$ cat src/rtl/dmem_pkg.sv
// Shared types and helpers for the data-memory arbiter: funct3 codes,
// arbiter state encoding, the request bundle and the access legality check.
package dmem_pkg;

  localparam int DMEM_AW = 13;

  localparam logic [2:0] F_B  = 3'd0;
  localparam logic [2:0] F_H  = 3'd1;
  localparam logic [2:0] F_W  = 3'd2;
  localparam logic [2:0] F_BU = 3'd4;
  localparam logic [2:0] F_HU = 3'd5;

  typedef enum logic {
    IDLE     = 1'b0,
    DMA_LOCK = 1'b1
  } arb_state_e;

  typedef struct packed {
    logic               we;
    logic [DMEM_AW-1:0] addr;
    logic [31:0]        wdata;
    logic [2:0]         funct;
  } dmem_req_t;

  // Unsigned loads are read-only forms; halfword/word need natural alignment.
  function automatic logic is_legal(input logic we, input logic [2:0] funct,
                                    input logic [1:0] addr_lo);
    logic ok;
    case (funct)
      F_B:     ok = 1'b1;
      F_BU:    ok = ~we;
      F_H:     ok = ~addr_lo[0];
      F_HU:    ok = ~we & ~addr_lo[0];
      F_W:     ok = (addr_lo == 2'b00);
      default: ok = 1'b0;
    endcase
    return ok;
  endfunction

endpackage

$ cat src/rtl/dmem_arbiter_if.sv
// Bundle of the two master ports and the memory port around the arbiter.
interface dmem_arbiter_if
  import dmem_pkg::*;
#(
  parameter int DMEM_ADDR = DMEM_AW
);
  logic                 i_lsu_req;
  logic                 i_lsu_we;
  logic [DMEM_ADDR-1:0] i_lsu_addr;
  logic [31:0]          i_lsu_wdata;
  logic [2:0]           i_lsu_funct;
  logic                 o_lsu_gnt;
  logic                 o_lsu_rvalid;
  logic [31:0]          o_lsu_rdata;
  logic                 o_lsu_err;

  logic                 i_dma_req;
  logic                 i_dma_we;
  logic [DMEM_ADDR-1:0] i_dma_addr;
  logic [31:0]          i_dma_wdata;
  logic [2:0]           i_dma_funct;
  logic                 i_dma_last;
  logic                 o_dma_gnt;
  logic                 o_dma_rvalid;
  logic [31:0]          o_dma_rdata;
  logic                 o_dma_err;

  logic                 o_mem_en;
  logic                 o_mem_we;
  logic [DMEM_ADDR-1:0] o_mem_addr;
  logic [31:0]          o_mem_wdata;
  logic [2:0]           o_mem_funct;
  logic [31:0]          i_mem_rdata;

  modport slave (
    input  i_lsu_req, i_lsu_we, i_lsu_addr, i_lsu_wdata, i_lsu_funct,
    output o_lsu_gnt, o_lsu_rvalid, o_lsu_rdata, o_lsu_err,
    input  i_dma_req, i_dma_we, i_dma_addr, i_dma_wdata, i_dma_funct, i_dma_last,
    output o_dma_gnt, o_dma_rvalid, o_dma_rdata, o_dma_err,
    output o_mem_en, o_mem_we, o_mem_addr, o_mem_wdata, o_mem_funct,
    input  i_mem_rdata
  );

  modport master (
    output i_lsu_req, i_lsu_we, i_lsu_addr, i_lsu_wdata, i_lsu_funct,
    input  o_lsu_gnt, o_lsu_rvalid, o_lsu_rdata, o_lsu_err,
    output i_dma_req, i_dma_we, i_dma_addr, i_dma_wdata, i_dma_funct, i_dma_last,
    input  o_dma_gnt, o_dma_rvalid, o_dma_rdata, o_dma_err,
    input  o_mem_en, o_mem_we, o_mem_addr, o_mem_wdata, o_mem_funct,
    output i_mem_rdata
  );

endinterface

$ cat src/rtl/dmem_resp_reg.sv
// One-cycle response register for a single master: rvalid follows its grant,
// load data is captured only for legal loads, err flags illegal accesses.
module dmem_resp_reg (
  input  logic        i_clk,
  input  logic        i_rst,
  input  logic        i_fire,
  input  logic        i_legal,
  input  logic        i_load,
  input  logic [31:0] i_mem_rdata,
  output logic        o_rvalid,
  output logic        o_err,
  output logic [31:0] o_rdata
);
  logic        rvalid_d, rvalid_q;
  logic        err_d, err_q;
  logic [31:0] rdata_d, rdata_q;

  // Next response contents.
  always_comb begin
    rvalid_d = i_fire;
    err_d    = i_fire & ~i_legal;
    if (i_fire && i_legal && i_load) begin
      rdata_d = i_mem_rdata;
    end else begin
      rdata_d = 32'h0000_0000;
    end
  end

  // Response state; reset drops any in-flight response.
  always_ff @(posedge i_clk or posedge i_rst) begin
    if (i_rst) begin
      rvalid_q <= 1'b0;
      err_q    <= 1'b0;
      rdata_q  <= 32'h0000_0000;
    end else begin
      rvalid_q <= rvalid_d;
      err_q    <= err_d;
      rdata_q  <= rdata_d;
    end
  end

  assign o_rvalid = rvalid_q;
  assign o_err    = err_q;
  assign o_rdata  = rdata_q;

endmodule

$ cat src/rtl/dmem_arbiter.sv
// Two-master arbiter for the data memory port: LSU priority, DMA burst
// locking and a starvation counter that forces a waiting DMA through.
module dmem_arbiter
  import dmem_pkg::*;
#(
  parameter int DMEM_ADDR  = DMEM_AW,
  parameter int STARVE_MAX = 8
) (
  input  logic           i_clk,
  input  logic           i_rst,
  dmem_arbiter_if.slave  bus
);
  localparam logic [7:0] STARVE_LIM = 8'(STARVE_MAX);

  arb_state_e state_q, state_d;
  logic [7:0] starve_q, starve_d;
  logic       lsu_req_s, dma_req_s, lsu_gnt_s, dma_gnt_s, legal_s;
  dmem_req_t  lsu_s, dma_s, win_s;

  // No grant may be issued while reset is held.
  assign lsu_req_s = bus.i_lsu_req & ~i_rst;
  assign dma_req_s = bus.i_dma_req & ~i_rst;
  assign lsu_s = '{we: bus.i_lsu_we, addr: bus.i_lsu_addr,
                   wdata: bus.i_lsu_wdata, funct: bus.i_lsu_funct};
  assign dma_s = '{we: bus.i_dma_we, addr: bus.i_dma_addr,
                   wdata: bus.i_dma_wdata, funct: bus.i_dma_funct};

  // Grant selection.
  always_comb begin
    lsu_gnt_s = 1'b0;
    dma_gnt_s = 1'b0;
    if (state_q == DMA_LOCK) begin
      dma_gnt_s = dma_req_s;
    end else if (dma_req_s && (!lsu_req_s || starve_q == STARVE_LIM)) begin
      dma_gnt_s = 1'b1;
    end else begin
      lsu_gnt_s = lsu_req_s;
    end
  end

  // Burst lock and starvation bookkeeping; illegal beats still advance the burst.
  always_comb begin
    state_d  = state_q;
    starve_d = starve_q;
    if (dma_gnt_s) begin
      state_d = bus.i_dma_last ? IDLE : DMA_LOCK;
    end else begin
      state_d = state_q;
    end
    if (!dma_req_s || dma_gnt_s) begin
      starve_d = 8'd0;
    end else if (starve_q != STARVE_LIM) begin
      starve_d = starve_q + 8'd1;
    end else begin
      starve_d = starve_q;
    end
  end

  // Memory port mux; all-zero when nobody is granted.
  always_comb begin
    if (lsu_gnt_s) begin
      win_s = lsu_s;
    end else if (dma_gnt_s) begin
      win_s = dma_s;
    end else begin
      win_s = '0;
    end
    legal_s = is_legal(win_s.we, win_s.funct, win_s.addr[1:0]);
  end

  assign bus.o_lsu_gnt   = lsu_gnt_s;
  assign bus.o_dma_gnt   = dma_gnt_s;
  assign bus.o_mem_en    = (lsu_gnt_s | dma_gnt_s) & legal_s;
  assign bus.o_mem_we    = win_s.we;
  assign bus.o_mem_addr  = win_s.addr;
  assign bus.o_mem_wdata = win_s.wdata;
  assign bus.o_mem_funct = win_s.funct;

  // Arbiter state.
  always_ff @(posedge i_clk or posedge i_rst) begin
    if (i_rst) begin
      state_q  <= IDLE;
      starve_q <= 8'd0;
    end else begin
      state_q  <= state_d;
      starve_q <= starve_d;
    end
  end

  dmem_resp_reg u_lsu_resp (
    .i_clk       (i_clk),
    .i_rst       (i_rst),
    .i_fire      (lsu_gnt_s),
    .i_legal     (legal_s),
    .i_load      (~win_s.we),
    .i_mem_rdata (bus.i_mem_rdata),
    .o_rvalid    (bus.o_lsu_rvalid),
    .o_err       (bus.o_lsu_err),
    .o_rdata     (bus.o_lsu_rdata)
  );

  dmem_resp_reg u_dma_resp (
    .i_clk       (i_clk),
    .i_rst       (i_rst),
    .i_fire      (dma_gnt_s),
    .i_legal     (legal_s),
    .i_load      (~win_s.we),
    .i_mem_rdata (bus.i_mem_rdata),
    .o_rvalid    (bus.o_dma_rvalid),
    .o_err       (bus.o_dma_err),
    .o_rdata     (bus.o_dma_rdata)
  );

endmodule

$ cat src/flat_wrapper.sv
// flat-port wrapper written by rule: the top's interface ports become plain ports
module dmem_arbiter_flat import dmem_pkg::*;
#(
  parameter int DMEM_ADDR  = DMEM_AW,
  parameter int STARVE_MAX = 8
)
  (i_clk, i_rst, bus_i_lsu_req, bus_i_lsu_we, bus_i_lsu_addr, bus_i_lsu_wdata, bus_i_lsu_funct, bus_o_lsu_gnt, bus_o_lsu_rvalid, bus_o_lsu_rdata, bus_o_lsu_err, bus_i_dma_req, bus_i_dma_we, bus_i_dma_addr, bus_i_dma_wdata, bus_i_dma_funct, bus_i_dma_last, bus_o_dma_gnt, bus_o_dma_rvalid, bus_o_dma_rdata, bus_o_dma_err, bus_o_mem_en, bus_o_mem_we, bus_o_mem_addr, bus_o_mem_wdata, bus_o_mem_funct, bus_i_mem_rdata);
  dmem_arbiter_if #(.DMEM_ADDR(DMEM_ADDR)) bus_i ();
  input  logic i_clk;
  input  logic i_rst;
  input wire logic [$bits(bus_i.i_lsu_req)-1:0] bus_i_lsu_req;
  input wire logic [$bits(bus_i.i_lsu_we)-1:0] bus_i_lsu_we;
  input wire logic [$bits(bus_i.i_lsu_addr)-1:0] bus_i_lsu_addr;
  input wire logic [$bits(bus_i.i_lsu_wdata)-1:0] bus_i_lsu_wdata;
  input wire logic [$bits(bus_i.i_lsu_funct)-1:0] bus_i_lsu_funct;
  output wire logic [$bits(bus_i.o_lsu_gnt)-1:0] bus_o_lsu_gnt;
  output wire logic [$bits(bus_i.o_lsu_rvalid)-1:0] bus_o_lsu_rvalid;
  output wire logic [$bits(bus_i.o_lsu_rdata)-1:0] bus_o_lsu_rdata;
  output wire logic [$bits(bus_i.o_lsu_err)-1:0] bus_o_lsu_err;
  input wire logic [$bits(bus_i.i_dma_req)-1:0] bus_i_dma_req;
  input wire logic [$bits(bus_i.i_dma_we)-1:0] bus_i_dma_we;
  input wire logic [$bits(bus_i.i_dma_addr)-1:0] bus_i_dma_addr;
  input wire logic [$bits(bus_i.i_dma_wdata)-1:0] bus_i_dma_wdata;
  input wire logic [$bits(bus_i.i_dma_funct)-1:0] bus_i_dma_funct;
  input wire logic [$bits(bus_i.i_dma_last)-1:0] bus_i_dma_last;
  output wire logic [$bits(bus_i.o_dma_gnt)-1:0] bus_o_dma_gnt;
  output wire logic [$bits(bus_i.o_dma_rvalid)-1:0] bus_o_dma_rvalid;
  output wire logic [$bits(bus_i.o_dma_rdata)-1:0] bus_o_dma_rdata;
  output wire logic [$bits(bus_i.o_dma_err)-1:0] bus_o_dma_err;
  output wire logic [$bits(bus_i.o_mem_en)-1:0] bus_o_mem_en;
  output wire logic [$bits(bus_i.o_mem_we)-1:0] bus_o_mem_we;
  output wire logic [$bits(bus_i.o_mem_addr)-1:0] bus_o_mem_addr;
  output wire logic [$bits(bus_i.o_mem_wdata)-1:0] bus_o_mem_wdata;
  output wire logic [$bits(bus_i.o_mem_funct)-1:0] bus_o_mem_funct;
  input wire logic [$bits(bus_i.i_mem_rdata)-1:0] bus_i_mem_rdata;
  assign bus_i.i_lsu_req = bus_i_lsu_req;
  assign bus_i.i_lsu_we = bus_i_lsu_we;
  assign bus_i.i_lsu_addr = bus_i_lsu_addr;
  assign bus_i.i_lsu_wdata = bus_i_lsu_wdata;
  assign bus_i.i_lsu_funct = bus_i_lsu_funct;
  assign bus_o_lsu_gnt = bus_i.o_lsu_gnt;
  assign bus_o_lsu_rvalid = bus_i.o_lsu_rvalid;
  assign bus_o_lsu_rdata = bus_i.o_lsu_rdata;
  assign bus_o_lsu_err = bus_i.o_lsu_err;
  assign bus_i.i_dma_req = bus_i_dma_req;
  assign bus_i.i_dma_we = bus_i_dma_we;
  assign bus_i.i_dma_addr = bus_i_dma_addr;
  assign bus_i.i_dma_wdata = bus_i_dma_wdata;
  assign bus_i.i_dma_funct = bus_i_dma_funct;
  assign bus_i.i_dma_last = bus_i_dma_last;
  assign bus_o_dma_gnt = bus_i.o_dma_gnt;
  assign bus_o_dma_rvalid = bus_i.o_dma_rvalid;
  assign bus_o_dma_rdata = bus_i.o_dma_rdata;
  assign bus_o_dma_err = bus_i.o_dma_err;
  assign bus_o_mem_en = bus_i.o_mem_en;
  assign bus_o_mem_we = bus_i.o_mem_we;
  assign bus_o_mem_addr = bus_i.o_mem_addr;
  assign bus_o_mem_wdata = bus_i.o_mem_wdata;
  assign bus_o_mem_funct = bus_i.o_mem_funct;
  assign bus_i.i_mem_rdata = bus_i_mem_rdata;
  dmem_arbiter #(.DMEM_ADDR(DMEM_ADDR), .STARVE_MAX(STARVE_MAX)) u_core (.i_clk(i_clk), .i_rst(i_rst), .bus(bus_i));
endmodule
$ cat config.mk
export PLATFORM = asap7
export DESIGN_NAME = dmem_arbiter_flat
export DESIGN_NICKNAME = d
export VERILOG_FILES = /design/src/rtl/dmem_pkg.sv /design/src/rtl/dmem_arbiter_if.sv /design/src/rtl/dmem_resp_reg.sv /design/src/rtl/dmem_arbiter.sv /design/src/flat_wrapper.sv
export SDC_FILE = /design/constraint.sdc
export NUM_CORES = 1
export LEC_CHECK = 0
export BUFFER_PORTS_ARGS = -buffer_cell BUFx2_ASAP7_75t_R
export CAP_MARGIN = 20
export CORE_ASPECT_RATIO = 1.75
export CORE_UTILIZATION = 49
export CORNER = TC
export CTS_BUF_LIST = BUFx8_ASAP7_75t_R BUFx16f_ASAP7_75t_R
export CTS_CLUSTER_SIZE = 8
export DETAILED_ROUTE_END_ITERATION = 16
export PLACE_DENSITY = 0.95
export SLEW_MARGIN = 20
export SYNTH_ARGS = -nofsm -noshare
export SYNTH_HDL_FRONTEND = slang
export SYNTH_SLANG_ARGS = --single-unit
$ cat constraint.sdc
# times in ps, capacitances in fF
create_clock -name i_clk -period 2580 [get_ports i_clk]
set_input_delay 774 -clock i_clk [delete_from_list [all_inputs] [get_ports i_clk]]
set_output_delay 774 -clock i_clk [all_outputs]
set_load 1 [all_outputs]
Yosys cells after proc, flatten, opt, wreduce, memory -nomap -nowiden
Index checks and enable logic that the tools add are counted.
Storage, ports and cells
  flip-flop bits (word level): 77
  bits in latches: 0
  RAM bits: 0
  ROM bits: 0
  input port bits: 135
  logic and storage cells: 50
  memories: 0
Operators by class
  add/subtract/negate cells: 1
  multiply operators: 0
  div/mod/pow operators: 0
  order comparisons: 0
  eq/ne operators: 6
  shift-type cells: 0
  muxes and demuxes: 12
  bitwise logic cells: 11
  reductions and logical operators: 12
Operators with widths (count)
  49-bit two-way mux: 2
  32-bit two-way mux: 2
  8-bit two-way mux: 2
  8-bit by 1-bit adder with 8-bit output, second input constant: 1
  8-bit by 4-bit equality test with 1-bit output, second input constant: 1
  8-bit by 4-bit != test with 1-bit output, second input constant: 1
  1-bit AND: 6
  3-bit equality test, second input constant: 2
  1-bit logical AND: 5
  1-bit two-way mux: 5
  1-bit one-hot mux with 5 select lines: 1
  1-bit inverter: 4
  3-bit by 1-bit equality test with 1-bit output, second input constant: 1
  3-bit by 2-bit equality test with 1-bit output, second input constant: 1
  3-bit zero test: 1
  1-bit zero test: 2
  2-bit zero test: 1
  1-bit logical OR: 2
  2-bit nonzero test: 1
  1-bit bitwise OR: 1

Depth between registers and ports, before layout
Gate-level depths: netlist of run 1.
  depth in word-level cells: 15
  depth in mapped cells: 9

Modules after synthesis
A second synthesis of run 1 with hierarchy kept.
Unflattened totals
  cell total of the unflattened synthesis: 332
  area total of the unflattened synthesis: 55.346 um^2
By module, submodules not included
  dmem_resp_reg: instances 2, cells an instance 108, area each 19.785 um^2, seq. area each 12.889 um^2
  dmem_arbiter: instances 1, cells an instance 116, area each 15.776 um^2, seq. area each 3.412 um^2

Worst setup path after synthesis of run 1
Ideal clock, no wire load.
  path type: input-to-output
  from: input port i_rst
  to: output port bus_o_mem_en
  data arrival time: 1220.6 ps
  required time: 1806.0 ps
  setup slack: 585.4 ps
  stages on the path: 7
  path buffers: 1
  path through: INVx1 AND3x1 OA211x2 OAI22x1 AO32x2 BUFx3 OA21x2
On the way
  cells in the longest elaborated chain, start to end: 13
  elaborated cells between the ends (all ways): 24
Ends and longest elaborated chain
  start: declaration: RTL line flat_wrapper.sv:10  | input logic i_rst;
  1-bit inverter *: RTL line dmem_arbiter.sv:21, dmem_arbiter.sv:22
  1-bit AND: RTL line dmem_arbiter.sv:21  | assign lsu_req_s = bus.i_lsu_req & ~i_rst;
  1-bit zero test: RTL line dmem_arbiter.sv:34  | end else if (dma_req_s && (!lsu_req_s || starve_q == STARVE_LIM)) begin
  1-bit logical OR: RTL line dmem_arbiter.sv:34
  1-bit logical AND: RTL line dmem_arbiter.sv:34
  1-bit two-way mux: RTL line dmem_arbiter.sv:34
  1-bit two-way mux: RTL line dmem_arbiter.sv:32  | if (state_q == DMA_LOCK) begin
  49-bit two-way mux: RTL line dmem_arbiter.sv:63  | end else if (dma_gnt_s) begin
  49-bit two-way mux: RTL line dmem_arbiter.sv:61  | if (lsu_gnt_s) begin
  1-bit inverter (on tied branches): RTL line dmem_pkg.sv:31, dmem_pkg.sv:33, dmem_pkg.sv:32
  1-bit AND: RTL line dmem_pkg.sv:33  | F_HU: ok = ~we & ~addr_lo[0];
  1-bit one-hot mux with 5 select lines: RTL line dmem_pkg.sv:29  | case (funct)
  1-bit AND *: RTL line dmem_arbiter.sv:73  | assign bus.o_mem_en = (lsu_gnt_s | dma_gnt_s) & legal_s;
  end: declaration: RTL line flat_wrapper.sv:30  | output wire logic [$bits(bus_i.o_mem_en)-1:0] bus_o_mem_en;
Mark *: on every way between the ends. The rest lies on a longest branch, timed or not.

Worst setup path in the final report of run 1
  from: input port bus_i_lsu_req
  to: output port bus_o_mem_en
On the way
  cells in the longest elaborated chain, start to end: 12
  elaborated cells between the ends (all ways): 22
Ends and longest elaborated chain
  start: declaration: RTL line flat_wrapper.sv:11  | input wire logic [$bits(bus_i.i_lsu_req)-1:0] bus_i_lsu_req;
  1-bit AND *: RTL line dmem_arbiter.sv:21
  1-bit zero test: RTL line dmem_arbiter.sv:34
  1-bit logical OR: RTL line dmem_arbiter.sv:34
  1-bit logical AND: RTL line dmem_arbiter.sv:34
  1-bit two-way mux: RTL line dmem_arbiter.sv:34
  1-bit two-way mux: RTL line dmem_arbiter.sv:32
  49-bit two-way mux: RTL line dmem_arbiter.sv:63
  49-bit two-way mux: RTL line dmem_arbiter.sv:61
  1-bit inverter (on tied branches): RTL line dmem_pkg.sv:31, dmem_pkg.sv:33, dmem_pkg.sv:32
  1-bit AND: RTL line dmem_pkg.sv:33
  1-bit one-hot mux with 5 select lines: RTL line dmem_pkg.sv:29
  1-bit AND *: RTL line dmem_arbiter.sv:73
Marks and branches as above.

==> impl_metrics.json, run 1 <==
{
  "htreeDepth": 3,
  "finalHoldViolCount": 0,
  "crit_type": "primary input to output port",
  "r2r_end": "u_core.u_dma_resp.o_rdata[10]$_DFF_PP0_",
  "area_growth_pct": 48.5,
  "yosysSeqAreaShare": 0.551,
  "die-area_um2": 155,
  "worstMarginPinSlew_ps": 232,
  "num-nets-final": 806,
  "fp-row-count": 50,
  "numCtsBuffers": 9,
  "maxCapViolCount": 0,
  "crit_path_end_kind": "output port",
  "finalWorstSetupSlack_ps": 637,
  "hold_end": "u_core.state_q$_DFFE_PP0P_",
  "status": "complete, no violations",
  "p_per_area_mw_per_mm2": 773,
  "max_freq_mhz": 515,
  "synth_area_leader_cell": "DFFASRHQNx1",
  "multi_input_area_um2": 18.2,
  "root_buffer": "BUFx8",
  "slew_headroom": 0.274,
  "synth.distinct_cells": 27,
  "r2r_slack_ps": 2102,
  "setup_viol": 0,
  "finalCritPeriodShare": 0.753,
  "synth.avg_cell_area_um2": 0.152,
  "critPathMaxFanout": 67,
  "cellLeakagePower_nw": 58.1,
  "min_period_ps": 1943,
  "drt-vias-per-instance": 5.90,
  "antenna_left": 0,
  "r2r-start": "u_core.starve_q[0]$_DFF_PP0_",
  "hpwl_um": 1160,
  "yosysWarnings": 1,
  "post-synth-top-area-fraction": 0.551,
  "ir_worst_vdd_mv": 0.295,
  "netlist_top_cells_area": "DFFASRHQNx1 (55%), AO22x1 (11%), AND3x1 (6.8%)",
  "design_area_um2": 78.6,
  "portBuffers": 254,
  "syn-cell-area_um2": 52.9,
  "io_pins": 255,
  "post_dp_cell_area_um2": 75.7,
  "core_um2": 106,
  "hp-class": "flop to flop",
  "fin_skew_ps": 3.27,
  "cp.required_ps": 1806,
  "postSynthCellCount": 349,
  "maxSlewViolCount": 0,
  "fin_tns_setup_ps": 0,
  "cts_tree": "built",
  "dp_cells": 756,
  "die_x_um": 9.86,
  "first_pass_iters": 4,
  "drc": 0,
  "worstHoldStart": "u_core.state_q$_DFFE_PP0P_",
  "cp-start-kind": "primary input",
  "initialDrtViolationCount": 85,
  "clockBufferDepth": 2,
  "overflow": 0,
  "rr_worst_depth": 7,
  "synth_common_cells": "DFFASRHQNx1 (77), INVx1 (77), AO22x1 (44), AND3x1 (41), AND3x2 (30)",
  "clk_pin_slew_ps": 16,
  "post-place-ws_ps": 557,
  "hold_buffers": 0,
  "worstHoldPathCells": 2,
  "grt_usage": 0.109,
  "diodes": 0,
  "clk_latency_ps": 53,
  "avgRoutedWirePerCell_um": 1.81,
  "seq_area_um2": 29.2,
  "drive_above_1_share": 0.487,
  "fill_cells": 506,
  "vias": 4580,
  "synth-seq-cells": 77,
  "cp.arrival_ps": 1169,
  "finalWirelength_um": 1400,
  "grt_max_degree": 81,
  "fin_util": 0.744,
  "cts_setup_buffers": 0,
  "ctsResizeCount": 0,
  "cts.sinks": 77,
  "die_h_um": 15.8,
  "ys.flop_type": "DFFASRHQNx1",
  "rsz0062_at_grt": "false",
  "start_util": 0.501,
  "grt_pass1_vias": 4525,
  "finalNonFillerCells": 776,
  "ys_async_sr_fraction": 1.00,
  "place_congestion": 0.622,
  "grt_pass1_wl_um": 2140
}
-- stage by stage --
stage	total power [W]	hold WS (ps)
3_3_place_gp	0.0000360	78.5
4_1_cts	0.0000604	79.0
5_1_grt	0.0000628	80.7
3_5_place_dp	0.0000362	77.7
6_report	0.0000608	78.8
2_1_floorplan	0.0000294	74.0
-- area by class of cell --
class	instances	share of cell area
multi-input cells	170	0.232
well taps	100	0.0371
inverters	77	0.0430
clock inverters	7	0.00538
clock buffers	9	0.0200
repair buffers	259	0.249
tie cells	77	0.0428
flip-flops and latches	77	0.371
-- worst max path at each step --
stage                   from      endpoint  slack, ps
2_1_floorplan          i_rst  bus_o_mem_en        585
3_3_place_gp           i_rst  bus_o_mem_en        568
3_5_place_dp           i_rst  bus_o_mem_en        557
4_1_cts                i_rst  bus_o_mem_en        554
5_1_grt        bus_i_lsu_req  bus_o_mem_en        626
6_report       bus_i_lsu_req  bus_o_mem_en        637
-- metal layers --
| metal | vias up | track usage | routed length [um] |
|---|---|---|---|
| M1 | 1726 | - | - |
| M2 | 2324 | 0.177 | 382 |
| M3 | 429 | 0.226 | 674 |
| M4 | 101 | 0.0755 | 230 |
| M5 | 0 | 0.0568 | 116 |
| M6 | 0 | 0 | 0 |
| M7 | - | 0 | 0 |
-- logic make-up (layout without fill, tap and decap cells) --
family / count (synthesis) / count (layout) / synth area share
AOI/OAI and AO/OA: 62 / 62 / 0.151
other: 1 / 77 / 0.000826
buffers and inverters: 101 / 352 / 0.104
xor gates and xnor gates: 2 / 2 / 0.00606
DFF: 77 / 77 / 0.551
and+or+nand+nor: 106 / 106 / 0.187
-- registers in the layout (all words and copies together) (netlist names) --
register,flops
u_core.starve_q,8
u_core.state_q,1
u_core.u_dma_resp.o_err,1
u_core.u_dma_resp.o_rdata,32
u_core.u_dma_resp.o_rvalid,1
u_core.u_lsu_resp.o_err,1
u_core.u_lsu_resp.o_rdata,32
u_core.u_lsu_resp.o_rvalid,1
-- cell usage in the layout, fill, tap and decap left out, types with 3 or more instances in the layout --
| master | synthesis | final |
|---|---|---|
| INVx2 | 0 | 3 |
| AND3x1 | 41 | 41 |
| AND2x2 | 7 | 7 |
| INVx1 | 77 | 79 |
| BUFx8 | 0 | 9 |
| OR2x2 | 5 | 5 |
| NAND2x1 | 10 | 10 |
| BUFx2 | 18 | 254 |
| AO22x1 | 44 | 44 |
| OA21x2 | 3 | 3 |
| OR3x1 | 5 | 5 |
| TIEHIx1 | 1 | 77 |
| DFFASRHQNx1 | 77 | 77 |
| AND3x2 | 30 | 30 |
| OA211x2 | 8 | 8 |
-- power by group --
part	internal [W]	switching (W)	total [W]
logic	0.00000741	0.00000691	0.0000144
registers	0.0000215	0.000000335	0.0000218
clock network	0.0000126	0.0000120	0.0000246
-- critical path, cell delays in order --
cell,delay [ps]
BUFx2,15
INVx1,8
OR3x1,47
OA21x2,77
AOI22x1,36
AO32x2,124
OA21x2,47
BUFx2,20
Power figures use the tool's default switching activity.
==> inputs of run 2 (changes only) <==
--- a/config.mk
+++ b/config.mk
@@ -8,12 +8,12 @@
 export BUFFER_PORTS_ARGS = -buffer_cell BUFx2_ASAP7_75t_R
 export CAP_MARGIN = 20
 export CORE_ASPECT_RATIO = 1.75
-export CORE_UTILIZATION = 49
+export CORE_UTILIZATION = 41
 export CORNER = TC
 export CTS_BUF_LIST = BUFx8_ASAP7_75t_R BUFx16f_ASAP7_75t_R
 export CTS_CLUSTER_SIZE = 8
 export DETAILED_ROUTE_END_ITERATION = 16
-export PLACE_DENSITY = 0.95
+export PLACE_DENSITY = 0.9
 export SLEW_MARGIN = 20
 export SYNTH_ARGS = -nofsm -noshare
 export SYNTH_HDL_FRONTEND = slang
==> constraint.sdc (replaced) <==
# times in ps, capacitances in fF
create_clock -name i_clk -period 1590 [get_ports i_clk]
set_input_delay 477 -clock i_clk [delete_from_list [all_inputs] [get_ports i_clk]]
set_output_delay 477 -clock i_clk [all_outputs]
set_load 1 [all_outputs]
==> run 2 against run 1 <==
Register-to-register slack lost 980 ps. Worst setup slack got worse by 320 ps. Via count is 1.3% higher. Critical path depth stayed put. Sequential cell count unchanged. Combinational power up 58%. Cell area decreased by 0.33%. Critical endpoint unchanged. Largest power group unchanged. Largest cell class unchanged. Cell count rose by 1.0%.
==> impl_metrics.json, run 2 (same netlist as run 1, synthesis figures left out) <==
{
  "status": "complete, no violations",
  "num-nets-final": 804,
  "first_pass_iters": 4,
  "cellLeakagePower_nw": 57.1,
  "cts_setup_buffers": 0,
  "p_per_area_mw_per_mm2": 1290,
  "antenna_left": 0,
  "grt_pass1_wl_um": 2170,
  "cts.sinks": 77,
  "core_um2": 127,
  "p_switching_w": 0.0000322,
  "crit_path_top_delay_cell": "OA21x2",
  "setup_viol": 0,
  "pwr-share-seq": 0.349,
  "clock_power_share": 0.427,
  "finalCritPeriodShare": 0.801,
  "die-area_um2": 180,
  "die_h_um": 17.0,
  "drive_above_1_share": 0.490,
  "critPathMaxFanout": 52,
  "crit_family": "compound AO/OA/AOI/OAI gates",
  "maxSlewViolCount": 0,
  "swShare": 0.318,
  "finalWirelength_um": 1440,
  "overflow": 0,
  "final_cell_mix": "BUFx2 (254), DFFASRHQNx1 (77), TIEHIx1 (77)",
  "rsz0062_at_grt": "false",
  "cp.arrival_ps": 797,
  "start_util": 0.418,
  "finalWorstSetupSlack_ps": 316,
  "slew_headroom": 0.492,
  "cp.required_ps": 1113,
  "io_pins": 255,
  "crit_type": "primary input to output port",
  "power.internal_w": 0.0000691,
  "cts_tree": "built",
  "area_growth_pct": 48.0,
  "hpwl_um": 1220,
  "worstMarginPinSlew_ps": 163,
  "root_buffer": "BUFx8",
  "grt_usage": 0.0957,
  "finalHoldViolCount": 0,
  "drt-vias-per-instance": 5.92,
  "avgRoutedWirePerCell_um": 1.84,
  "clk_pin_slew_ps": 16,
  "fin_skew_ps": 4.05,
  "drc": 0,
  "min_period_ps": 1274,
  "grt_max_degree": 67,
  "clk_latency_ps": 53,
  "maxCapViolCount": 0,
  "hp-class": "flop to flop",
  "place_congestion": 0.688,
  "portBuffers": 254,
  "combinationalPowerShare": 0.225,
  "fp-row-count": 55,
  "numCtsBuffers": 9,
  "slowest_delay_ps": 78,
  "cp-start-kind": "primary input",
  "hold_buffers": 0,
  "vias": 4638,
  "die_x_um": 10.6,
  "htreeDepth": 3,
  "crit_buf_inv": 3,
  "fin_tns_setup_ps": 0,
  "final_common_cell": "BUFx2",
  "cp_cell_sequence": "BUFx2 > INVx2 > AND2x2 > OA21x2 > AOI22x1 > AO32x2 > OA21x2 > BUFx2",
  "max_freq_mhz": 785,
  "ctsResizeCount": 0,
  "crit_path_end_kind": "output port",
  "post-place-ws_ps": 322,
  "initialDrtViolationCount": 110,
  "grt_pass1_vias": 4704,
  "diodes": 0,
  "clockBufferDepth": 2,
  "ir_worst_vdd_mv": 0.499
}
run 2: path summary, 6_finish.rpt:
path,slack [ps],start,cells past startpoint,endpoint
max,316,i_rst,8,bus_o_mem_en
min,78,u_core.state_q$_DFFE_PP0P_,2,u_core.state_q$_DFFE_PP0P_
max reg2reg,1122,u_core.starve_q[0]$_DFF_PP0_,7,u_core.u_dma_resp.o_err$_DFF_PP0_
min reg2reg,78,u_core.state_q$_DFFE_PP0P_,2,u_core.state_q$_DFFE_PP0P_
max in group asynchronous,1001,i_rst,3,u_core.u_lsu_resp.o_rdata[5]$_DFF_PP0_
min in group asynchronous,452,i_rst,2,u_core.state_q$_DFFE_PP0P_
run 2: area by class of cell:
class | instances | area, um2
fill | 600 | 48.4
sequential | 77 | 29.2
timing repair buffer | 257 | 18.8
multi-input combinational | 170 | 18.2
inverter | 77 | 3.38
tie | 77 | 3.37
tap | 110 | 3.21
clock buffer | 10 | 1.75
clock inverter | 6 | 0.452
run 2: power groups by stage:
stage	combinational, W	sequential, W	clock [W]
2_1_floorplan	0.0000117	0.0000361	0
3_3_place_gp	0.0000222	0.0000361	0
3_5_place_dp	0.0000226	0.0000362	0
5_1_grt	0.0000238	0.0000353	0.0000449
4_1_cts	0.0000227	0.0000353	0.0000432
6_report	0.0000228	0.0000353	0.0000432
run 2: per-layer routing:
metal	GRT usage	vias up	wire length (um)
M5	0.0526	2	108
M3	0.207	432	734
M6	0	0	0
M4	0.0652	110	226
M2	0.146	2372	375
M7	0	-	0
M1	-	1722	-
run 2: worst reg2reg max path, stage delays in order (launching register included):
cell         delay, ps
DFFASRHQNx1         81
AND4x1              42
AND4x1              45
OA21x2              83
AOI22x1             42
AO32x2              43
BUFx3               60
AOI211x1            49
run 2: metrics by stage:
step	std cells	hold WS [ps]	cell area [um2]	power, W	util
6_report	784	77.9	78.3	0.000101	0.618
5_1_grt	784	79.2	78.3	0.000104	0.618
4_1_cts	784	77.3	78.3	0.000101	0.618
3_5_place_dp	768	77.2	76.1	0.0000587	0.601
3_3_place_gp	768	76.9	76.1	0.0000584	0.601
2_1_floorplan	425	74.0	56.3	0.0000478	-
